Note: the PDK is modified. The flow below ran on ASAP7 with modified .lib files, in which the cells' delays, pin capacitances and power were randomly rescaled. The results are therefore not those of the original ASAP7. The other PDK files (.lef, .gds, wire RC) are unchanged.

$ cat src/rtl/uart_tx_scheduler_if.sv
// Requester-side and transmitter-side signals of the UART TX scheduler.
// The scheduler is the slave; the requesters and transmitter side are the master.
interface uart_tx_scheduler_if #(
    parameter int unsigned NUM_REQ = 4
) ();
    localparam int unsigned ID_W = $clog2(NUM_REQ);

    logic [NUM_REQ-1:0]   req;
    logic [8*NUM_REQ-1:0] req_data;
    logic [NUM_REQ-1:0]   ack;
    logic [7:0]           tx_data;
    logic                 tx_send;
    logic                 tx_finish;
    logic                 busy;
    logic [ID_W-1:0]      active_id;
    logic                 timeout_err;

    modport slave (
        input  req, req_data, tx_finish,
        output ack, tx_data, tx_send, busy, active_id, timeout_err
    );

    modport master (
        output req, req_data, tx_finish,
        input  ack, tx_data, tx_send, busy, active_id, timeout_err
    );
endinterface

$ cat src/rtl/uart_tx_scheduler.sv
// Round-robin arbiter sharing one UART transmitter among NUM_REQ byte requesters,
// with a watchdog that abandons a transfer whose completion edge never arrives.
module uart_tx_scheduler #(
    parameter int unsigned NUM_REQ        = 4,
    parameter int unsigned TIMEOUT_CYCLES = 1_200_000
) (
    input  logic               clk,
    input  logic               rst,
    uart_tx_scheduler_if.slave bus
);
    localparam int unsigned     ID_W    = $clog2(NUM_REQ);
    localparam int unsigned     WD_W    = $clog2(TIMEOUT_CYCLES);
    localparam logic [WD_W-1:0] WD_LAST = WD_W'(TIMEOUT_CYCLES - 1);
    localparam logic [WD_W-1:0] WD_MAX  = '1;
    localparam logic [ID_W-1:0] ID_LAST = ID_W'(NUM_REQ - 1);

    typedef enum logic [1:0] {
        IDLE = 2'd0,
        SEND = 2'd1,
        WAIT = 2'd2,
        DONE = 2'd3
    } state_e;

    state_e             state_q, state_d;
    logic [ID_W-1:0]    rr_ptr_q, rr_ptr_d;
    logic [WD_W-1:0]    wd_q, wd_d;
    logic               tx_finish_q;
    logic [7:0]         tx_data_q, tx_data_d;
    logic [ID_W-1:0]    active_id_q, active_id_d;
    logic [NUM_REQ-1:0] ack_q, ack_d;
    logic               tx_send_q, tx_send_d;
    logic               busy_q, busy_d;
    logic               timeout_err_q, timeout_err_d;

    logic               finish_edge;
    logic               grant_vld;
    logic [ID_W-1:0]    grant_id;
    logic [ID_W-1:0]    cand;
    logic [ID_W-1:0]    next_id;

    // Only a fresh 0->1 transition counts; a level left high by a previous frame is ignored.
    assign finish_edge = bus.tx_finish & ~tx_finish_q;
    assign next_id     = (active_id_q == ID_LAST) ? '0 : active_id_q + ID_W'(1);

    // First requesting index at or above rr_ptr, wrapping around.
    always_comb begin
        grant_vld = 1'b0;
        grant_id  = '0;
        cand      = '0;
        for (int unsigned k = 0; k < NUM_REQ; k++) begin
            cand = ID_W'((32'(rr_ptr_q) + k) % NUM_REQ);
            if (!grant_vld && bus.req[cand]) begin
                grant_vld = 1'b1;
                grant_id  = cand;
            end
        end
    end

    always_comb begin
        state_d       = state_q;
        rr_ptr_d      = rr_ptr_q;
        wd_d          = wd_q;
        tx_data_d     = tx_data_q;
        active_id_d   = active_id_q;
        timeout_err_d = 1'b0;

        unique case (state_q)
            IDLE: begin
                if (grant_vld) begin
                    state_d     = SEND;
                    active_id_d = grant_id;
                    tx_data_d   = bus.req_data[{grant_id, 3'b000} +: 8];
                end
            end
            SEND: begin
                wd_d    = '0;
                state_d = WAIT;
            end
            WAIT: begin
                // Completion edge has priority over an expiring watchdog.
                if (finish_edge) begin
                    state_d = DONE;
                end else if (wd_q == WD_LAST) begin
                    timeout_err_d = 1'b1;
                    rr_ptr_d      = next_id;
                    state_d       = IDLE;
                end else if (wd_q != WD_MAX) begin
                    wd_d = wd_q + WD_W'(1);
                end
            end
            DONE: begin
                rr_ptr_d = next_id;
                state_d  = IDLE;
            end
            default: state_d = IDLE;
        endcase

        // Outputs are registered, so they are derived from the state being entered.
        tx_send_d = (state_d == SEND);
        busy_d    = (state_d != IDLE);
        ack_d     = '0;
        if (state_d == DONE) begin
            ack_d[active_id_d] = 1'b1;
        end
    end

    always_ff @(posedge clk) begin
        if (rst) begin
            state_q       <= IDLE;
            rr_ptr_q      <= '0;
            wd_q          <= '0;
            tx_finish_q   <= 1'b0;
            tx_data_q     <= '0;
            active_id_q   <= '0;
            ack_q         <= '0;
            tx_send_q     <= 1'b0;
            busy_q        <= 1'b0;
            timeout_err_q <= 1'b0;
        end else begin
            state_q       <= state_d;
            rr_ptr_q      <= rr_ptr_d;
            wd_q          <= wd_d;
            tx_finish_q   <= bus.tx_finish;
            tx_data_q     <= tx_data_d;
            active_id_q   <= active_id_d;
            ack_q         <= ack_d;
            tx_send_q     <= tx_send_d;
            busy_q        <= busy_d;
            timeout_err_q <= timeout_err_d;
        end
    end

    assign bus.ack         = ack_q;
    assign bus.tx_data     = tx_data_q;
    assign bus.tx_send     = tx_send_q;
    assign bus.busy        = busy_q;
    assign bus.active_id   = active_id_q;
    assign bus.timeout_err = timeout_err_q;
endmodule

$ cat src/flat_wrapper.sv
// flat-port wrapper written by rule: the top's interface ports become plain ports
module uart_tx_scheduler_flat 
#(
    parameter int unsigned NUM_REQ        = 4,
    parameter int unsigned TIMEOUT_CYCLES = 1_200_000
)
  (clk, rst, bus_req, bus_req_data, bus_tx_finish, bus_ack, bus_tx_data, bus_tx_send, bus_busy, bus_active_id, bus_timeout_err);
  uart_tx_scheduler_if #(.NUM_REQ(NUM_REQ)) bus_i ();
  input  logic clk;
  input  logic rst;
  input wire logic [$bits(bus_i.req)-1:0] bus_req;
  input wire logic [$bits(bus_i.req_data)-1:0] bus_req_data;
  input wire logic [$bits(bus_i.tx_finish)-1:0] bus_tx_finish;
  output wire logic [$bits(bus_i.ack)-1:0] bus_ack;
  output wire logic [$bits(bus_i.tx_data)-1:0] bus_tx_data;
  output wire logic [$bits(bus_i.tx_send)-1:0] bus_tx_send;
  output wire logic [$bits(bus_i.busy)-1:0] bus_busy;
  output wire logic [$bits(bus_i.active_id)-1:0] bus_active_id;
  output wire logic [$bits(bus_i.timeout_err)-1:0] bus_timeout_err;
  assign bus_i.req = bus_req;
  assign bus_i.req_data = bus_req_data;
  assign bus_i.tx_finish = bus_tx_finish;
  assign bus_ack = bus_i.ack;
  assign bus_tx_data = bus_i.tx_data;
  assign bus_tx_send = bus_i.tx_send;
  assign bus_busy = bus_i.busy;
  assign bus_active_id = bus_i.active_id;
  assign bus_timeout_err = bus_i.timeout_err;
  uart_tx_scheduler #(.NUM_REQ(NUM_REQ), .TIMEOUT_CYCLES(TIMEOUT_CYCLES)) u_core (.clk(clk), .rst(rst), .bus(bus_i));
endmodule
$ cat config.mk
export PLATFORM = asap7
export DESIGN_NAME = uart_tx_scheduler_flat
export DESIGN_NICKNAME = d
export VERILOG_FILES = /design/src/rtl/uart_tx_scheduler_if.sv /design/src/rtl/uart_tx_scheduler.sv /design/src/flat_wrapper.sv
export SDC_FILE = /design/constraint.sdc
export NUM_CORES = 1
export LEC_CHECK = 0
export BUFFER_PORTS_ARGS = -buffer_cell BUFx4_ASAP7_75t_R
export CORE_MARGIN = 1
export CORE_UTILIZATION = 47
export CORNER = WC
export DETAILED_ROUTE_END_ITERATION = 10
export MAX_ROUTING_LAYER = M5
export PLACE_DENSITY_LB_ADDON = 0.1
export SLEW_MARGIN = 20
export SYNTH_ARGS = -nofsm -noshare
export SYNTH_HDL_FRONTEND = slang
export SYNTH_SLANG_ARGS = --single-unit
export WC_NLDM_LIB_FILES = /design/modified/asap7sc7p5t_AO_RVT_SS_nldm_211120.lib /design/modified/asap7sc7p5t_INVBUF_RVT_SS_nldm_220122.lib /design/modified/asap7sc7p5t_OA_RVT_SS_nldm_211120.lib /design/modified/asap7sc7p5t_SIMPLE_RVT_SS_nldm_211120.lib /design/modified/asap7sc7p5t_SEQ_RVT_SS_nldm_220123.lib
$ cat constraint.sdc
# times in ps, capacitances in fF
create_clock -name clk -period 910 [get_ports clk]
set_clock_uncertainty 5 [all_clocks]
set_input_delay 45.5 -clock clk [delete_from_list [all_inputs] [get_ports clk]]
set_output_delay 45.5 -clock clk [all_outputs]
set_load 5 [all_outputs]
$ cat asap7_excerpts/config.mk
# Some lines of asap7/config.mk
# A value set with ?= is a default, which the design's own settings replace.
export DONT_USE_CELLS          = *x1p*_ASAP7* *xp*_ASAP7*
export DONT_USE_CELLS          += SDF* ICG*
export IO_PLACER_H             ?= M4
export IO_PLACER_V             ?= M5
export PLACE_DENSITY ?= 0.60
export MIN_ROUTING_LAYER       ?= M2
export MIN_CLK_ROUTING_LAYER   ?= M4
export MAX_ROUTING_LAYER       ?= M7
$ cat asap7_excerpts/tech.lef
# Some lines of asap7/lef/asap7_tech_1x_201209.lef
LAYER M1
  TYPE ROUTING ;
  DIRECTION VERTICAL ;
  PITCH 0.036 ;
  WIDTH 0.018 ;
END M1
LAYER M2
  TYPE ROUTING ;
  DIRECTION HORIZONTAL ;
  WIDTH 0.018 ;
  PITCH 0.045 0.036 ;
END M2
LAYER M3
  TYPE ROUTING ;
  DIRECTION VERTICAL ;
  PITCH 0.036 ;
  WIDTH 0.018 ;
END M3
LAYER M4
  TYPE ROUTING ;
  DIRECTION HORIZONTAL ;
  PITCH 0.048 ;
  WIDTH 0.024 ;
END M4
LAYER M5
  TYPE ROUTING ;
  DIRECTION VERTICAL ;
  PITCH 0.048 ;
  WIDTH 0.024 ;
END M5
LAYER M6
  TYPE ROUTING ;
  DIRECTION HORIZONTAL ;
  PITCH 0.064 ;
  WIDTH 0.032 ;
END M6
LAYER M7
  TYPE ROUTING ;
  DIRECTION VERTICAL ;
  PITCH 0.064 ;
  WIDTH 0.032 ;
  TYPE ROUTING ;
  DIRECTION VERTICAL ;
END M7
# Some lines of asap7/lef/asap7sc7p5t_28_R_1x_220121a.lef
SITE asap7sc7p5t
  CLASS CORE ;
  SIZE 0.054 BY 0.270 ;
END asap7sc7p5t
$ cat asap7_excerpts/setRC.tcl
# Some lines of asap7/setRC.tcl
# kohm/um and fF/um, for estimates until the routed wires are extracted.
set_layer_rc -layer M2 -resistance 4.62311E-02 -capacitance 1.84542E-01
set_layer_rc -layer M3 -resistance 3.63251E-02 -capacitance 1.53955E-01
set_layer_rc -layer M4 -resistance 2.03083E-02 -capacitance 1.89434E-01
set_layer_rc -layer M5 -resistance 1.93005E-02 -capacitance 1.71593E-01
set_layer_rc -layer M6 -resistance 1.18619E-02 -capacitance 1.76146E-01
set_layer_rc -layer M7 -resistance 1.25311E-02 -capacitance 1.47030E-01
set_wire_rc -signal -resistance 3.23151E-02 -capacitance 1.73323E-01
set_wire_rc -clock -resistance 5.13971E-02 -capacitance 1.44549E-01
$ cat asap7_excerpts/modified/cells.lib
/* modified .lib: these are not the original PDK's values */
/* An excerpt, not the whole library; the values are the modified ones that the flow read. It holds,
   for a selection of cell families, the type with the most instances after synthesis (run 1). Some
   cells of the worst setup path after synthesis (run 1) are included. Delay tables are given for
   some arcs of that path, cut to the rows and columns near its slews and loads. Further tables are
   examples, with their first few index points only. All files have the units and conditions of the
   first. Everything else is left out. */
/* /design/modified/asap7sc7p5t_AO_RVT_SS_nldm_211120.lib (modified) */
library (asap7sc7p5t_AO_RVT_SS_nldm_211120) {
  delay_model : table_lookup;
  capacitive_load_unit (1,ff);
  leakage_power_unit : "1pW";
  time_unit : "1ps";
  voltage_unit : "1V";
  nom_voltage : 0.63;
  lu_table_template (delay_template_7x7_x1) {
    variable_1 : input_net_transition;
    variable_2 : total_output_net_capacitance;
  }
  power_lut_template (power_template_7x7_x1) {
    variable_1 : input_transition_time;
    variable_2 : total_output_net_capacitance;
  }
  cell (AO21x1_ASAP7_75t_R) {
    area : 0.08748;
    leakage_power () {
      value : 733.962;
    }
    pin (Y) {
      direction : output;
      function : "(A1 * A2) + (B)";
      timing () {
        related_pin : "A1";
        timing_sense : positive_unate;
        timing_type : combinational;
        cell_rise (delay_template_7x7_x1) {
          index_1 ("5, 10, 20");
          index_2 ("0.72, 1.44, 2.88");
          values ( \
            "41.2111, 49.9805, 66.1372", \
            "43.32, 52.0946, 68.249", \
            "47.3988, 56.1162, 72.276" \
          );
        }
      }
      internal_power () {
        related_pin : "B";
        when : "(!A1 * !A2)";
        rise_power (power_template_7x7_x1) {
          index_1 ("5, 10, 20");
          index_2 ("0.72, 1.44");
          values ( \
            "0.150273, 0.155202", \
            "0.14592, 0.15104", \
            "0.137917, 0.142447" \
          );
        }
      }
    }
    pin (A1) {
      direction : input;
      capacitance : 0.565957;
    }
    pin (A2) {
      direction : input;
      capacitance : 0.581077;
    }
    pin (B) {
      direction : input;
      capacitance : 0.582055;
    }
  }
}
/* /design/modified/asap7sc7p5t_INVBUF_RVT_SS_nldm_220122.lib (modified) */
library (asap7sc7p5t_INVBUF_RVT_SS_nldm_211120) {
  lu_table_template (delay_template_7x7_x1) {
    variable_1 : input_net_transition;
    variable_2 : total_output_net_capacitance;
  }
  cell (BUFx2_ASAP7_75t_R) {
    area : 0.0729;
    leakage_power () {
      value : 1093.82;
    }
    pin (Y) {
      direction : output;
      function : "A";
    }
    pin (A) {
      direction : input;
      capacitance : 0.6078;
    }
  }
  cell (BUFx6f_ASAP7_75t_R) {
    area : 0.1458;
    pin (Y) {
      direction : output;
      function : "A";
      timing () {
        related_pin : "A";
        timing_sense : positive_unate;
        timing_type : combinational;
        cell_rise (delay_template_7x7_x1) {
          index_1 ("20, 40");
          index_2 ("5.76, 11.52");
          values ( \
            "43.8744, 53.6698", \
            "53.5251, 63.4617" \
          );
        }
        cell_fall (delay_template_7x7_x1) {
          index_1 ("40, 80");
          index_2 ("5.76, 11.52, 23.04");
          values ( \
            "57.4714, 65.7269, 80.3674", \
            "72.7419, 81.49, 96.4682" \
          );
        }
      }
    }
    pin (A) {
      direction : input;
      capacitance : 1.34309;
    }
  }
  cell (INVx1_ASAP7_75t_R) {
    area : 0.04374;
    leakage_power () {
      value : 466.724;
    }
    pin (Y) {
      direction : output;
      function : "!A";
      timing () {
        related_pin : "A";
        timing_sense : negative_unate;
        timing_type : combinational;
        cell_rise (delay_template_7x7_x1) {
          index_1 ("5, 10, 20");
          index_2 ("0.72, 1.44");
          values ( \
            "12.42, 18.2791", \
            "14.6319, 20.5314", \
            "19.0125, 25.036" \
          );
        }
      }
    }
    pin (A) {
      direction : input;
      capacitance : 0.486163;
    }
  }
}
/* /design/modified/asap7sc7p5t_OA_RVT_SS_nldm_211120.lib (modified) */
library (asap7sc7p5t_OA_RVT_SS_nldm_211120) {
  lu_table_template (delay_template_7x7_x1) {
    variable_1 : input_net_transition;
    variable_2 : total_output_net_capacitance;
  }
  cell (OA211x2_ASAP7_75t_R) {
    area : 0.11664;
    leakage_power () {
      value : 1661.09;
    }
    pin (Y) {
      direction : output;
      function : "(A1 * B * C) + (A2 * B * C)";
      timing () {
        related_pin : "A1";
        timing_sense : positive_unate;
        timing_type : combinational;
        cell_rise (delay_template_7x7_x1) {
          index_1 ("5, 10, 20");
          index_2 ("1.44, 2.88, 5.76");
          values ( \
            "48.8057, 57.2223, 71.3111", \
            "50.5956, 58.9916, 73.0973", \
            "54.4157, 62.8362, 76.9173" \
          );
        }
      }
    }
    pin (A1) {
      direction : input;
      capacitance : 0.416317;
    }
    pin (A2) {
      direction : input;
      capacitance : 0.442891;
    }
    pin (B) {
      direction : input;
      capacitance : 0.335747;
    }
    pin (C) {
      direction : input;
      capacitance : 0.345144;
    }
  }
}
/* /design/modified/asap7sc7p5t_SIMPLE_RVT_SS_nldm_211120.lib (modified) */
library (asap7sc7p5t_SIMPLE_RVT_SS_nldm_211120) {
  lu_table_template (delay_template_7x7_x1) {
    variable_1 : input_net_transition;
    variable_2 : total_output_net_capacitance;
  }
  power_lut_template (power_template_7x7_x1) {
    variable_1 : input_transition_time;
    variable_2 : total_output_net_capacitance;
  }
  cell (AND3x1_ASAP7_75t_R) {
    area : 0.08748;
    leakage_power () {
      value : 1341.94;
    }
    pin (Y) {
      direction : output;
      function : "(A * B * C)";
      internal_power () {
        related_pin : "C";
        rise_power (power_template_7x7_x1) {
          index_1 ("5, 10");
          index_2 ("0.72, 1.44");
          values ( \
            "0.132464, 0.137387", \
            "0.129303, 0.134116" \
          );
        }
      }
    }
    pin (A) {
      direction : input;
      capacitance : 0.609021;
    }
    pin (B) {
      direction : input;
      capacitance : 0.567358;
    }
    pin (C) {
      direction : input;
      capacitance : 0.566481;
    }
  }
  cell (AND3x2_ASAP7_75t_R) {
    area : 0.10206;
    pin (Y) {
      direction : output;
      function : "(A * B * C)";
      timing () {
        related_pin : "B";
        timing_sense : positive_unate;
        timing_type : combinational;
        cell_rise (delay_template_7x7_x1) {
          index_1 ("40, 80");
          index_2 ("1.44, 2.88, 5.76");
          values ( \
            "64.05, 72.4775, 86.7992", \
            "75.5531, 84.3328, 98.8772" \
          );
        }
      }
    }
    pin (A) {
      direction : input;
      capacitance : 0.608355;
    }
    pin (B) {
      direction : input;
      capacitance : 0.565525;
    }
    pin (C) {
      direction : input;
      capacitance : 0.601866;
    }
  }
  cell (NAND2x1_ASAP7_75t_R) {
    area : 0.08748;
    leakage_power () {
      value : 622.139;
    }
    pin (Y) {
      direction : output;
      function : "(!A) + (!B)";
    }
    pin (A) {
      direction : input;
      capacitance : 0.934148;
    }
    pin (B) {
      direction : input;
      capacitance : 0.933688;
    }
  }
  cell (NAND2x2_ASAP7_75t_R) {
    area : 0.1458;
    pin (Y) {
      direction : output;
      function : "(!A) + (!B)";
      timing () {
        related_pin : "A";
        timing_sense : negative_unate;
        timing_type : combinational;
        cell_rise (delay_template_7x7_x1) {
          index_1 ("10, 20, 40");
          index_2 ("1.44, 2.88, 5.76");
          values ( \
            "22.5424, 29.1186, 41.9341", \
            "27.4138, 33.923, 46.6986", \
            "36.5986, 44.104, 57.1694" \
          );
        }
      }
    }
    pin (A) {
      direction : input;
      capacitance : 1.80913;
    }
    pin (B) {
      direction : input;
      capacitance : 1.93006;
    }
  }
  cell (NOR2x1_ASAP7_75t_R) {
    area : 0.08748;
    leakage_power () {
      value : 743.892;
    }
    pin (Y) {
      direction : output;
      function : "(!A * !B)";
      timing () {
        related_pin : "A";
        timing_sense : negative_unate;
        timing_type : combinational;
        cell_rise (delay_template_7x7_x1) {
          index_1 ("5, 10");
          index_2 ("0.72, 1.44, 2.88");
          values ( \
            "17.152, 22.8716, 34.186", \
            "19.1595, 24.9215, 36.2824" \
          );
        }
      }
    }
    pin (A) {
      direction : input;
      capacitance : 1.02482;
    }
    pin (B) {
      direction : input;
      capacitance : 1.04166;
    }
  }
  cell (OR4x1_ASAP7_75t_R) {
    area : 0.10206;
    leakage_power () {
      value : 743.724;
    }
    pin (Y) {
      direction : output;
      function : "(A) + (B) + (C) + (D)";
    }
    pin (A) {
      direction : input;
      capacitance : 0.531828;
    }
    pin (B) {
      direction : input;
      capacitance : 0.489485;
    }
    pin (C) {
      direction : input;
      capacitance : 0.485619;
    }
    pin (D) {
      direction : input;
      capacitance : 0.503948;
    }
  }
  cell (OR5x1_ASAP7_75t_R) {
    area : 0.11664;
    pin (Y) {
      direction : output;
      function : "(A) + (B) + (C) + (D) + (E)";
      timing () {
        related_pin : "D";
        timing_sense : positive_unate;
        timing_type : combinational;
        cell_fall (delay_template_7x7_x1) {
          index_1 ("40, 80");
          index_2 ("0.72, 1.44, 2.88");
          values ( \
            "130.571, 142.747, 161.98", \
            "140.324, 152.511, 171.685" \
          );
        }
      }
    }
    pin (A) {
      direction : input;
      capacitance : 0.463736;
    }
    pin (B) {
      direction : input;
      capacitance : 0.417349;
    }
    pin (C) {
      direction : input;
      capacitance : 0.415866;
    }
    pin (D) {
      direction : input;
      capacitance : 0.417095;
    }
    pin (E) {
      direction : input;
      capacitance : 0.452803;
    }
  }
  cell (XNOR2x2_ASAP7_75t_R) {
    area : 0.16038;
    leakage_power () {
      value : 2886.36;
    }
    pin (Y) {
      direction : output;
      function : "(A * B) + (!A * !B)";
      timing () {
        related_pin : "A";
        timing_sense : positive_unate;
        timing_type : combinational;
        when : "B";
        cell_rise (delay_template_7x7_x1) {
          index_1 ("5, 10");
          index_2 ("1.44, 2.88, 5.76");
          values ( \
            "50.9169, 60.3137, 76.5496", \
            "53.03, 62.4301, 78.6676" \
          );
        }
      }
    }
    pin (A) {
      direction : input;
      capacitance : 0.84806;
    }
    pin (B) {
      direction : input;
      capacitance : 0.807264;
    }
  }
}
/* /design/modified/asap7sc7p5t_SEQ_RVT_SS_nldm_220123.lib (modified) */
library (asap7sc7p5t_SEQ_RVT_SS_nldm_220123) {
  lu_table_template (delay_template_7x7) {
    variable_1 : input_net_transition;
    variable_2 : total_output_net_capacitance;
  }
  power_lut_template (passive_power_template_7x1) {
    variable_1 : input_transition_time;
  }
  cell (DFFHQNx1_ASAP7_75t_R) {
    area : 0.2916;
    leakage_power () {
      value : 2833.42;
    }
    pin (QN) {
      direction : output;
      function : "IQN";
      timing () {
        related_pin : "CLK";
        timing_sense : non_unate;
        timing_type : rising_edge;
        cell_fall (delay_template_7x7) {
          index_1 ("5, 10, 20");
          index_2 ("0.72, 1.44, 2.88");
          values ( \
            "71.701, 80.3416, 93.9426", \
            "73.5864, 82.2225, 95.8371", \
            "77.35, 85.9861, 99.5908" \
          );
        }
      }
    }
    pin (CLK) {
      direction : input;
      capacitance : 0.535966;
      internal_power () {
        when : "(!D * !QN)";
        fall_power (passive_power_template_7x1) {
          index_1 ("5, 10");
          values ( \
            "0.8665, 0.862462" \
          );
        }
      }
    }
    pin (D) {
      direction : input;
      capacitance : 0.629671;
    }
    ff (IQN,IQNN) {
      clocked_on : "CLK";
      next_state : "!D";
    }
  }
}
(results with the modified .lib)
### Word level (Yosys, flattened, before mapping)

Index checks and enable logic that the tools add are counted.

| storage, ports and cells | value |
|---|---|
| output and inout bits | 17 |
| word-level logic and storage cells | 87 |
| flip-flop bits (word level) | 43 |

| cells by class | value |
|---|---|
| equality and inequality tests | 12 |
| reductions and logical operators | 16 |
| bitwise logic cells | 4 |
| $add $sub $neg | 5 |
| multiplexer cells | 33 |
| $lt $le $gt $ge | 6 |
| shifts and indexed selects | 1 |

Operators by type and width:

| kind | count |
|---|---|
| $mux 21 | 3 |
| $pmux 21 s2 | 1 |
| $shiftx 32x6->8 | 1 |
| $mux 2 | 12 |
| $add 21x1->21 const B | 1 |
| $eq 21x21->1 const B | 1 |
| $ne 21x21->1 const B | 1 |
| $lt 2x3->1 const B | 5 |
| $mux 1 | 10 |
| $bmux 1 s2 | 4 |
| $eq 2x2->1 const B | 4 |
| $pmux 2 s4 | 1 |
| $reduce_bool 2->1 | 3 |
| $add 2x1->2 const B | 2 |
| $add 2x2->2 const B | 2 |
| $eq 2x1->1 const B | 2 |
| $logic_and 1x1->1 | 4 |
| $ne 2x1->1 const B | 2 |
| $ne 2x2->1 const B | 2 |
| $pmux 2 s2 | 1 |
| $reduce_and 4->1 | 1 |
| $logic_not 1->1 | 3 |
| $not 1->1 | 3 |
| $reduce_and 3->1 | 1 |
| 7 further kinds | 7 |

### Depth between registers and ports, before layout

Gate-level depths: netlist (run 1).

| depth | value |
|---|---|
| depth in word-level cells | 18 |
| depth in mapped cells | 10 |

### Least setup slack after synthesis (run 1)

OpenSTA, ideal clock, no wires.

| path | value |
|---|---|
| kind | register -> register |
| start point | register u_core.wd_q[9] |
| end point | register u_core.wd_q[19] |
| stages on the path, launching flop included | 9 |
| path buffers | 2 |
| setup slack | 96.4 ps |
| data arrival time | 777.4 ps |
| required time | 873.8 ps |
| setup time | 31.2 ps |
| cell sequence | DFFHQNx1 OR4x1 OR5x1 OR5x1 BUFx6f NAND2x2 BUFx6f OR3x1 AND3x2 |

| on the way | value |
|---|---|
| word-level cells in the longest chain between the ends | 5 |
| elaborated cells on any way between the ends | 10 |
| those cells by class | 1 x add/sub; 4 x eq/ne; 4 x mux; 1 x reduce/logical |

RTL lines:

| item | RTL line | text |
|---|---|---|
| from (decl) | uart_tx_scheduler.sv:26 | `logic [WD_W-1:0] wd_q, wd_d;` |
| from (signal assigned) | uart_tx_scheduler.sv:122 | `wd_q <= wd_d;` |
| $add 21x1->21 | uart_tx_scheduler.sv:88 | `wd_d = wd_q + WD_W'(1);` |
| $mux 21 | uart_tx_scheduler.sv:87 | `end else if (wd_q != WD_MAX) begin` |
| $mux 21 | uart_tx_scheduler.sv:83 | `end else if (wd_q == WD_LAST) begin` |
| $mux 21 | uart_tx_scheduler.sv:81 | `if (finish_edge) begin` |
| $pmux 21 s2 | uart_tx_scheduler.sv:67 | `unique case (state_q)` |

Parallel ways exist; a longest one is shown, timed or not. The select of a mux whose other input is x is not followed.
A chain may end at the register's enable or synchronous reset.

### Final worst setup path (run 1)

| path | value |
|---|---|
| start point | register u_core.wd_q[9] |
| end point | register u_core.wd_q[8] |

| on the way | value |
|---|---|
| word-level cells in the longest chain between the ends | 3 |
| elaborated cells on any way between the ends | 5 |
| those cells by class | 4 x eq/ne; 1 x reduce/logical |

RTL lines:

| item | RTL line |
|---|---|
| $eq 21x21->1 / $ne 21x21->1 (equally long branches) | uart_tx_scheduler.sv:83, uart_tx_scheduler.sv:87 |
| $ne 2x2->1 (no line) / $ne 2x1->1 (equally long branches) | - |
| $reduce_and 4->1 (no line) * | - |

Every way passes the cells marked *; elsewhere a longest branch is shown, timed or not.

### Cells and area after synthesis (run 1), for the excerpt's cell types

Cells by type:

| library cell | count | area of all instances (µm²) |
|---|---|---|
| DFFHQNx1 | 43 | 12.539 |
| INVx1 | 40 | 1.750 |
| AND3x1 | 36 | 3.149 |
| AO21x1 | 21 | 1.837 |
| OR4x1 | 14 | 1.429 |
| NAND2x1 | 12 | 1.050 |
| BUFx2 | 12 | 0.875 |
| NOR2x1 | 11 | 0.962 |
| XNOR2x2 | 6 | 0.962 |
| OR5x1 | 6 | 0.700 |
| OA211x2 | 5 | 0.583 |
| BUFx6f | 4 | 0.583 |
| NAND2x2 | 1 | 0.146 |
| AND3x2 | 1 | 0.102 |
| types not in the excerpt (20) | 77 | 8.938 |
| all cells | 289 | 35.604 |

### Slew, load and delay along the worst setup path after synthesis (run 1)

OpenSTA, ideal clock, no wires.

| start of the path | value |
|---|---|
| kind | register -> register |
| clock arrival at the launching flip-flop | 0.0 ps |

Arc by arc:

| library cell | pins | edges | input slew (ps) | load capacitance (fF) | arc delay (ps) | output arrival (ps) |
|---|---|---|---|---|---|---|
| DFFHQNx1 | CLK -> QN | rise -> fall | 0.0 | 2.87 | 91.9 | 91.9 |
| OR4x1 | B -> Y | fall -> fall | 57.0 | 1.43 | 120.1 | 212.1 |
| OR5x1 | E -> Y | fall -> fall | 52.6 | 1.39 | 146.2 | 358.3 |
| OR5x1 | D -> Y | fall -> fall | 58.5 | 1.34 | 145.6 | 503.8 |
| BUFx6f | A -> Y | fall -> fall | 57.7 | 6.80 | 65.8 | 569.6 |
| NAND2x2 | A -> Y | fall -> rise | 29.8 | 1.84 | 33.8 | 603.4 |
| BUFx6f | A -> Y | rise -> rise | 37.1 | 5.90 | 52.4 | 655.8 |
| OR3x1 | C -> Y | rise -> rise | 30.6 | 1.54 | 59.7 | 715.5 |
| AND3x2 | B -> Y | rise -> rise | 49.2 | 0.63 | 61.9 | 777.4 |

| end of the path | value |
|---|---|
| data arrival time | 777.4 ps |
| required time | 873.8 ps |
| setup slack | 96.4 ps |

(results with the modified .lib)
==> results.py, run 1 <==
metrics = {
    "global_routing": {
        "grt_pass1_wl_mm": 1.12,
        "first_global_vias": 2506,
        "overflow": 0,
        "grt_max_degree": 18,
        "grtUsageTotal": 0.0994,
    },
    "clock_network": {
        "cts_max_level": 2,
        "worstSkewPairLatency_ps": 133,
        "cts_tree": "built",
        "clock-sinks": 43,
        "cts_max_path_buffers": 2,
        "ctsResizeCount": 0,
        "clk_pin_slew_ps": 96,
        "cts-root-buf": "BUFx2",
        "cts_buffers": 5,
    },
    "run": {
        "drv_cap": 0,
    },
    "die": {
        "die_area_um2": 115,
        "initial_core_util": 0.492,
        "num_rows": 31,
        "die_h_um": 10.7,
        "coreArea_um2": 72.3,
        "ios": 56,
        "die_x_um": 10.7,
    },
    "finish": {
        "final_cells": 410,
        "final.fill_count": 420,
        "syn_to_final_growth_pct": 20.8,
        "final_common_cell": "BUFx4",
        "n_antenna_cell": 0,
        "fin_nets": 386,
        "mostFrequentLayoutCells": "BUFx4 (55), DFFHQNx1 (43), INVx1 (41)",
        "multiInputGateArea_um2": 19.7,
        "final_util": 0.595,
        "drive_above_1_share": 0.348,
        "seqCellArea_um2": 12.5,
    },
    "place": {
        "dp_hpwl_um": 539,
        "dpl.cell_count": 395,
        "place_congestion": 0.556,
        "io_buffers": 55,
    },
    "synth": {
        "syn-num-nets": 328,
        "synth_cell_types": 34,
        "synth_compound_area_frac": 0.191,
        "syn_inst": 289,
        "synthArstFlopShare": 0,
        "synth_comb_area_leader": "simple AND/OR/NAND/NOR gates",
        "synthSimpleGateAreaFrac": 0.329,
        "synth_area_um2": 35.6,
        "synth-main-ff-cell": "DFFHQNx1",
        "ys_warn_count": 1,
        "ys_seq_area_frac": 0.352,
        "ys_ff_latch": 43,
        "yosys.area_share.adder": 0,
        "syn_avg_cell_area_um2": 0.123,
        "synth-xor-area-share": 0.0315,
    },
    "power": {
        "p_clk_frac": 0.144,
        "power_density_mw_per_mm2": 3760,
        "power_frac_comb": 0.262,
        "switching_share": 0.231,
        "switchingPower_uw": 37.4,
        "leakage_uw": 0.381,
        "seqPwrFrac": 0.593,
        "ir_worst_vdd_mv": 1.14,
        "intPower_uw": 124,
        "total_power_uw": 162,
    },
    "sta": {
        "drv_slew": 0,
        "hold_violations": 0,
        "relSlewSlack": 0.332,
        "layout_min_cycle_time_ps": 900,
        "fin_crit_sh": 0.989,
        "setup_tns_ps": 0,
        "setup-violations-final": 0,
        "fmax_mhz": 1110,
        "worstMarginPinSlew_ps": 214,
    },
    "worst_setup_path": {
        "criticalPathCategory": "flip-flop to flip-flop",
        "startpoint": "u_core.wd_q[9]",
        "crit_slowest_cell": "OR5x1",
        "rrSetupSlack_ps": 10,
        "cp_slowest_stage_delay_ps": 191,
        "cp-start-kind": "flip-flop",
        "crit-reg2reg-launch": "u_core.wd_q[9]",
        "worstPathCellList": "OR4x1 > OR5x1 > OR5x1 > BUFx2 > AOI21x1 > AO21x1 > AO21x1",
        "cp.required_ps": 1013,
        "reg2reg_to": "u_core.wd_q[8]",
        "ff2ff_path_depth": 7,
        "end_kind": "flip-flop",
        "path_max_fanout": 6,
        "critPathArrivalTime_ps": 1003,
    },
    "drt": {
        "drt_pass1_iterations": 3,
        "via_per_inst": 6.50,
        "wire_per_inst_um": 1.69,
        "antenna_left": 0,
        "remaining_drc_errors": 0,
        "vias": 2666,
        "drt-total-wl_um": 691,
        "dr.first_iter.drc_count": 69,
    },
    "hold_path": {
        "min_to": "u_core.bus.tx_data[2]",
        "holdPathStages": 3,
        "min_from": "bus_req_data[26]",
        "min_path_type": "input port to flip-flop",
    },
    "status": {
        "status": "finished, final reports clean",
    },
}
through the flow:
stage | worst slack (ps) | hold WS, ps | instance area [um^2]
after floorplan | 96.4 | 59.5 | 35.6
after global placement | 50.3 | 102 | 41.9
after detailed placement | 37.0 | 103 | 41.9
after CTS | 12.3 | 1.31 | 42.8
after global routing | -3.13 | 0.0677 | 43.0
final | 9.94 | 2.76 | 43.0
cell usage after synthesis (2+ instances only):
cell type / count / area share
DFFHQNx1: 43 / 0.35
OAI21x1: 4 / 0.013
NAND2x1: 12 / 0.029
AOI211x1: 6 / 0.029
AND5x1: 2 / 0.0066
BUFx2: 12 / 0.025
AOI21x1: 8 / 0.026
AND3x1: 36 / 0.088
AO21x1: 21 / 0.052
BUFx6f: 4 / 0.016
AND2x2: 18 / 0.044
NOR2x1: 11 / 0.027
OA21x2: 5 / 0.014
OR2x2: 4 / 0.0098
OR3x1: 8 / 0.020
INVx1: 40 / 0.049
OR5x1: 6 / 0.020
AO31x2: 2 / 0.013
AND4x1: 5 / 0.014
AO32x1: 4 / 0.013
NOR3x1: 3 / 0.014
XNOR2x2: 6 / 0.027
OA211x2: 5 / 0.016
OR4x1: 14 / 0.040
timing repair:
action / 4_1_cts / 5_1_grt
hold buffers: 4 / 2
setup buffers: 0 / 1
endpoints found under the setup margin: 0 / 2
hold endpoints to repair: 6 / 2
critical path: cells and delay by family (launching register included):
family	cells	cell delay, ps
and+or+nand+nor	3	471
AOI/OAI and AO/OA	3	178
DFF	1	122
buffers and inverters	1	98
state kept, by name (all words and copies together), names as in the netlist:
signal,count
u_core.bus.ack,4
u_core.bus.active_id,2
u_core.bus.busy,1
u_core.bus.timeout_err,1
u_core.bus.tx_data,8
u_core.bus.tx_send,1
u_core.rr_ptr_q,2
u_core.state_q,2
u_core.tx_finish_q,1
u_core.wd_q,21
kinds of logic (layout without fill, tap and decap cells):
logic type / after synthesis / count (layout)
buf+inv: 58 / 117
compound gates: 58 / 58
flops: 43 / 43
simple gates: 123 / 123
xor+xnor: 7 / 7
per-layer routing:
| metal | routed length (um) | global-route usage | vias up | share of wire |
|---|---|---|---|---|
| M7 | 0 | - | - | 0 |
| M6 | 0 | - | 0 | 0 |
| M5 | 36 | 0.0293 | 0 | 0.052 |
| M4 | 50 | 0.0220 | 50 | 0.072 |
| M3 | 322 | 0.142 | 135 | 0.47 |
| M2 | 282 | 0.180 | 1362 | 0.41 |
| M1 | - | - | 1119 | - |
worst max-delay path by stage:
stage | end
floorplan | u_core.wd_q[19]
finish | u_core.wd_q[8]
CTS | u_core.wd_q[8]
global placement | u_core.wd_q[18]
global route | u_core.wd_q[7]
detailed placement | u_core.wd_q[7]
area by class of cell:
cell class                 instances  area share
multi-input combinational        188       0.457
clock inverter                     1     0.00102
timing repair buffer              69       0.154
tap                               62      0.0420
inverter                          40      0.0407
sequential                        43       0.291
clock buffer                       7      0.0139
power by group through the flow:
stage | clock [uW] | combinational [uW] | sequential (uW)
finish | 23.4 | 42.4 | 96.0
global route | 25.1 | 44.0 | 96.4
CTS | 23.8 | 42.3 | 96.0
detailed placement | 0 | 41.9 | 99.2
global placement | 0 | 41.8 | 99.2
floorplan | 0 | 33.8 | 98.6
No activity file was read; power rests on OpenSTA's default activity.
==> run 2, diff against run 1 <==
Settings changed: CTS_CLUSTER_SIZE from default to 12, REMOVE_ABC_BUFFERS from default to 1.
Clock period 910 ps to 1050 ps, I/O delays scaled along.
(results with the modified .lib)
==> run 2 against run 1 <==
First-iteration DRC count down 2.9%. Fmax fell by 4.8%. Routed wire length down 1.0%.
==> results.py, run 2 (synthesis gave the netlist of run 1 again) <==
metrics = {
    "sta": {
        "setup-violations-final": 0,
        "layout_min_cycle_time_ps": 946,
        "relSlewSlack": 0.276,
        "fmax_mhz": 1060,
        "hold_violations": 0,
        "fin_crit_sh": 0.901,
        "drv_slew": 0,
        "rsz0062_at_grt": "false",
        "worstMarginPinSlew_ps": 232,
        "setup_tns_ps": 0,
    },
    "finish": {
        "n_antenna_cell": 0,
        "final.fill_count": 399,
        "fin_nets": 379,
        "final_common_cell": "BUFx4",
        "mostFrequentLayoutCells": "BUFx4 (55), DFFHQNx1 (43), INVx1 (41)",
        "largest_reg_flops": 21,
        "final_cells": 402,
        "drive_above_1_share": 0.332,
        "syn_to_final_growth_pct": 19.0,
        "top_register": "u_core.wd_q",
    },
    "power": {
        "power_frac_comb": 0.264,
        "intPower_uw": 105,
        "power_density_mw_per_mm2": 3260,
        "seqPwrFrac": 0.601,
        "ir_worst_vdd_mv": 0.796,
        "leakage_uw": 0.375,
        "switchingPower_uw": 32.7,
        "switching_share": 0.236,
        "p_clk_frac": 0.134,
    },
    "global_routing": {
        "grtUsageTotal": 0.0979,
        "overflow": 0,
        "first_global_vias": 2544,
        "grt_pass1_wl_mm": 1.12,
        "grt_max_degree": 17,
    },
    "hold_path": {
        "min_path_type": "input port to flip-flop",
    },
    "clock_network": {
        "clock-sinks": 43,
        "cts_setup_buffers": 0,
        "cts_max_level": 2,
        "cts_tree": "built",
        "cts_max_path_buffers": 2,
        "cts-root-buf": "BUFx2",
        "ctsResizeCount": 0,
        "clk_pin_slew_ps": 99,
        "cts_buffers": 5,
        "worstSkewPairLatency_ps": 135,
    },
    "worst_setup_path": {
        "worstPathCellList": "OR4x1 > OR5x1 > OR5x1 > NAND2x2 > OR3x1 > AND3x2",
        "critPathMostFrequentCell": "OR5x1",
        "cp_slowest_stage_delay_ps": 219,
        "cp.required_ps": 1156,
        "end_kind": "flip-flop",
        "path_max_fanout": 11,
        "path_delay_family": "simple AND/OR/NAND/NOR gates",
        "crit_slowest_cell": "OR5x1",
        "critPathArrivalTime_ps": 1052,
        "critPathBufInv": 0,
        "cp-start-kind": "flip-flop",
        "criticalPathCategory": "flip-flop to flip-flop",
    },
    "die": {
        "die_x_um": 10.7,
        "num_rows": 31,
        "die_area_um2": 115,
        "die_h_um": 10.7,
        "coreArea_um2": 72.3,
        "initial_core_util": 0.492,
        "ios": 56,
    },
    "drt": {
        "wire_per_inst_um": 1.70,
        "drt_pass1_iterations": 4,
        "dr.first_iter.drc_count": 67,
        "remaining_drc_errors": 0,
        "drt-total-wl_um": 684,
        "antenna_left": 0,
        "via_per_inst": 6.68,
        "vias": 2685,
    },
    "status": {
        "status": "finished, final reports clean",
    },
    "run": {
        "drv_cap": 0,
    },
    "place": {
        "dpl.cell_count": 392,
        "place_congestion": 0.577,
        "io_buffers": 55,
        "dp_hpwl_um": 528,
    },
}
[run 2: worst paths after layout]
kind               startpoint                     to  cells past startpoint  slack, ps
max            u_core.wd_q[8]        u_core.wd_q[19]                      6        104
min          bus_req_data[27]  u_core.bus.tx_data[3]                      3          7
max reg2reg    u_core.wd_q[8]        u_core.wd_q[19]                      6        104
min reg2reg   u_core.wd_q[20]        u_core.wd_q[20]                      1        102
[run 2: per-layer routing]
| layer | vias up | wire [um] | track usage |
|---|---|---|---|
| M6 | 0 | 0 | - |
| M3 | 127 | 315 | 0.141 |
| M1 | 1104 | - | - |
| M2 | 1414 | 291 | 0.178 |
| M5 | 0 | 29 | 0.0270 |
| M7 | - | 0 | - |
| M4 | 40 | 47 | 0.0202 |
[run 2: repair_timing]
action / in CTS / in global routing
hold endpoints to repair: 5 / 1
endpoints found under the setup margin: 0 / 0
hold buffers: 2 / 1
[run 2: cell type report]
cell class,count,area (um^2),area share
Clock buffer,5,0.365,0.00860
Clock inverter,2,0.146,0.00344
Inverter,40,1.75,0.0413
Multi-Input combinational cell,188,19.7,0.464
Sequential cell,43,12.5,0.296
Tap cell,62,1.81,0.0427
Timing Repair Buffer,62,6.12,0.144
[run 2: worst reg2reg max path, delay by kind of cell, from the launching register on]
family	cells	stage delay [ps]
AND/OR/NAND/NOR	6	792
flip-flops	1	126
[run 2: through the flow]
stage / setup WS [ps] / cell area [um^2] / total power (uW) / util / hold WS, ps
CTS: 107 / 42.3 / 139 / 0.585 / 2.68
global placement: 151 / 41.7 / 122 / 0.576 / 103
detailed placement: 134 / 41.7 / 122 / 0.576 / 101
floorplan: 185 / 33.9 / 113 / - / 47.1
finish: 104 / 42.4 / 138 / 0.586 / 6.78
global route: 78.0 / 42.4 / 142 / 0.586 / 5.59
[run 2: power by group through the flow]
stage          registers (uW)  logic (uW)  clock network, uW
2_1_floorplan            85.7        27.1                  0
3_3_place_gp             85.9        36.3                  0
3_5_place_dp             85.9        36.4                  0
4_1_cts                  83.3        36.6               19.1
5_1_grt                  83.6        38.1               20.1
6_report                 83.2        36.6               18.6
==> run 3, diff against run 2 <==
Settings changed: ABC_AREA from default to 1.
(results with the modified .lib)
==> run 3 against run 2 <==
Register-to-register slack gained 36 ps. Worst hold slack better by 6.2 ps. First-iteration DRC count shrank 34%. Combinational power rose to 2.7 times the previous value. Routed wire length is 27% higher. Critical path type unchanged. Critical endpoint is now u_core.bus.ack[1].
==> results.py, run 3 <==
metrics = {
    "status": {
        "status": "finished, final reports clean",
    },
    "sta": {
        "setup-violations-final": 0,
        "worstMarginPinSlew_ps": 238,
        "relSlewSlack": 0.257,
        "fmax_mhz": 1100,
        "rsz0062_at_grt": "false",
        "fin_crit_sh": 0.866,
        "drv_slew": 0,
        "hold_violations": 0,
        "layout_min_cycle_time_ps": 910,
        "setup_tns_ps": 0,
    },
    "finish": {
        "fin_nets": 559,
        "stdcell_area_um2": 56.7,
        "mostFrequentLayoutCells": "INVx1 (107), NOR2x1 (64), OAI21x1 (61)",
        "final_common_cell": "INVx1",
        "drive_above_1_share": 0.283,
        "seqCellArea_um2": 12.5,
        "largest_reg_flops": 21,
        "final.fill_count": 594,
        "multiInputGateArea_um2": 29.4,
        "syn_to_final_growth_pct": 16.6,
        "n_antenna_cell": 0,
        "final_util": 0.562,
        "top_register": "u_core.wd_q",
    },
    "place": {
        "dp_hpwl_um": 699,
        "place_congestion": 0.546,
        "placedInstanceArea_um2": 55.2,
        "io_buffers": 55,
    },
    "power": {
        "total_power_uw": 211,
        "leakage_uw": 0.489,
        "power_density_mw_per_mm2": 3730,
        "ir_worst_vdd_mv": 1.10,
    },
    "hold_path": {
        "min_path_type": "input port to flip-flop",
    },
    "clock_network": {
        "cts-root-buf": "BUFx2",
        "cts_max_path_buffers": 2,
        "cts_max_level": 2,
        "cts_buffers": 5,
        "cts_setup_buffers": 0,
        "clock-sinks": 43,
        "cts_tree": "built",
        "worstSkewPairLatency_ps": 136,
        "clk_pin_slew_ps": 108,
    },
    "worst_setup_path": {
        "crit_slowest_cell": "DFFHQNx1",
        "criticalPathCategory": "flip-flop to flip-flop",
        "cp-start-kind": "flip-flop",
        "end_kind": "flip-flop",
        "cp.required_ps": 1159,
        "critPathMostFrequentCell": "OAI21x1",
        "worstPathCellList": "BUFx2 > AND2x2 > OAI21x1 > NAND2x2 > NOR2x1 > NAND2x1 > OAI21x1 > BUFx3 > OAI21x1 > AND4x1",
        "critPathArrivalTime_ps": 1018,
        "cp_slowest_stage_delay_ps": 203,
        "path_max_fanout": 29,
    },
    "die": {
        "die_x_um": 12.2,
        "die_h_um": 12.2,
        "coreArea_um2": 101,
        "ios": 56,
        "num_rows": 37,
        "initial_core_util": 0.482,
        "die_area_um2": 148,
    },
    "synth": {
        "synth-main-ff-cell": "DFFHQNx1",
        "ys_ff_latch": 43,
        "syn_inst": 454,
        "synth_compound_area_frac": 0.210,
        "yosys.area_share.adder": 0,
        "yosys.area.top_type": "DFFHQNx1",
        "synth-xor-area-share": 0.0135,
        "synthSimpleGateAreaFrac": 0.381,
        "ys_warn_count": 1,
        "synthArstFlopShare": 0,
        "yosys.cell_count.top_type": "INVx1",
        "synth_commonest_cells": "INVx1 (108), NOR2x1 (64), OAI21x1 (61)",
        "syn_avg_cell_area_um2": 0.107,
        "yosys-top-cells-area": "DFFHQNx1 (26%), OAI21x1 (15%), NOR2x1 (12%)",
        "synth_top_area_frac": 0.258,
        "synth_area_um2": 48.6,
        "synth_comb_area_leader": "simple AND/OR/NAND/NOR gates",
        "synth_cell_types": 32,
        "ys_seq_area_frac": 0.258,
    },
    "drt": {
        "remaining_drc_errors": 0,
        "antenna_left": 0,
        "via_per_inst": 5.79,
        "vias": 3437,
        "wire_per_inst_um": 1.46,
        "dr.first_iter.drc_count": 44,
        "drt-total-wl_um": 870,
        "drt_pass1_iterations": 3,
    },
    "global_routing": {
        "grt_max_degree": 30,
        "grt_pass1_wl_mm": 1.48,
        "overflow": 0,
        "grtUsageTotal": 0.0986,
        "first_global_vias": 3372,
    },
    "run": {
        "drv_cap": 0,
    },
}
[run 3: cell types whose count changed in the layout (fill, tap and decap cells not counted), sizes merged, moves of 9 or more]
cell | before | now
BUF | 67 | 77
INV | 42 | 114
AO21 | 21 | 12
OR4 | 14 | 0
NOR2 | 11 | 68
AND3 | 37 | 23
OAI21 | 4 | 61
AND2 | 18 | 36
NAND2 | 13 | 43
[run 3: cells by family after synthesis]
| logic type | Yosys count |
|---|---|
| xor gates and xnor gates | 4 |
| AOI/OAI and AO/OA | 91 |
| and+or+nand+nor | 191 |
| buffers and inverters | 125 |
| DFF | 43 |
[run 3: timing repair]
item | CTS | global route
gates resized for setup | 0 | 0
hold buffers | 9 | 3
hold endpoints to repair | 6 | 3
[run 3: final timing paths]
kind	from	end	slack [ps]	cells past startpoint
max	u_core.rr_ptr_q[0]	u_core.bus.ack[1]	140	10
min	bus_req_data[19]	u_core.bus.tx_data[3]	13	4
max reg2reg	u_core.rr_ptr_q[0]	u_core.bus.ack[1]	140	10
min reg2reg	u_core.wd_q[9]	u_core.wd_q[9]	110	3
[run 3: layout make-up]
type,instances,area share
clock inverter,2,0.00386
sequential,43,0.221
tap,74,0.0381
inverter,112,0.0893
multi-input combinational,286,0.519
timing repair buffer,72,0.122
clock buffer,5,0.00643
[run 3: critical path, delay by kind of cell, from the launching register on]
kind / cells / cell delay, ps
buffers and inverters: 2 / 231
flip-flops: 1 / 203
AO/OA/AOI/OAI: 3 / 152
AND/OR/NAND/NOR: 5 / 288
[run 3: metal layers]
| metal | GRT usage | routed length, um |
|---|---|---|
| M2 | 0.166 | 353 |
| M7 | - | 0 |
| M5 | 0.0182 | 21 |
| M4 | 0.0262 | 55 |
| M3 | 0.158 | 440 |
| M6 | - | 0 |
[run 3: power breakdown]
part | switching [uW] | total (uW) | leakage, uW | internal [uW]
clock | 14.6 | 20.5 | 0.00530 | 5.87
sequential | 3.11 | 93.5 | 0.102 | 90.2
combinational | 51.5 | 97.3 | 0.382 | 45.4
[run 3: per-stage QoR]
| step | instances | worst slack, ps | hold slack, ps |
|---|---|---|---|
| 5_1_grt | 594 | 99.3 | 6.33 |
| 6_report | 594 | 140 | 13.0 |
| 2_1_floorplan | 441 | 129 | 57.9 |
| 3_5_place_dp | 575 | 157 | 112 |
| 4_1_cts | 591 | 139 | 0.0783 |
| 3_3_place_gp | 575 | 172 | 113 |
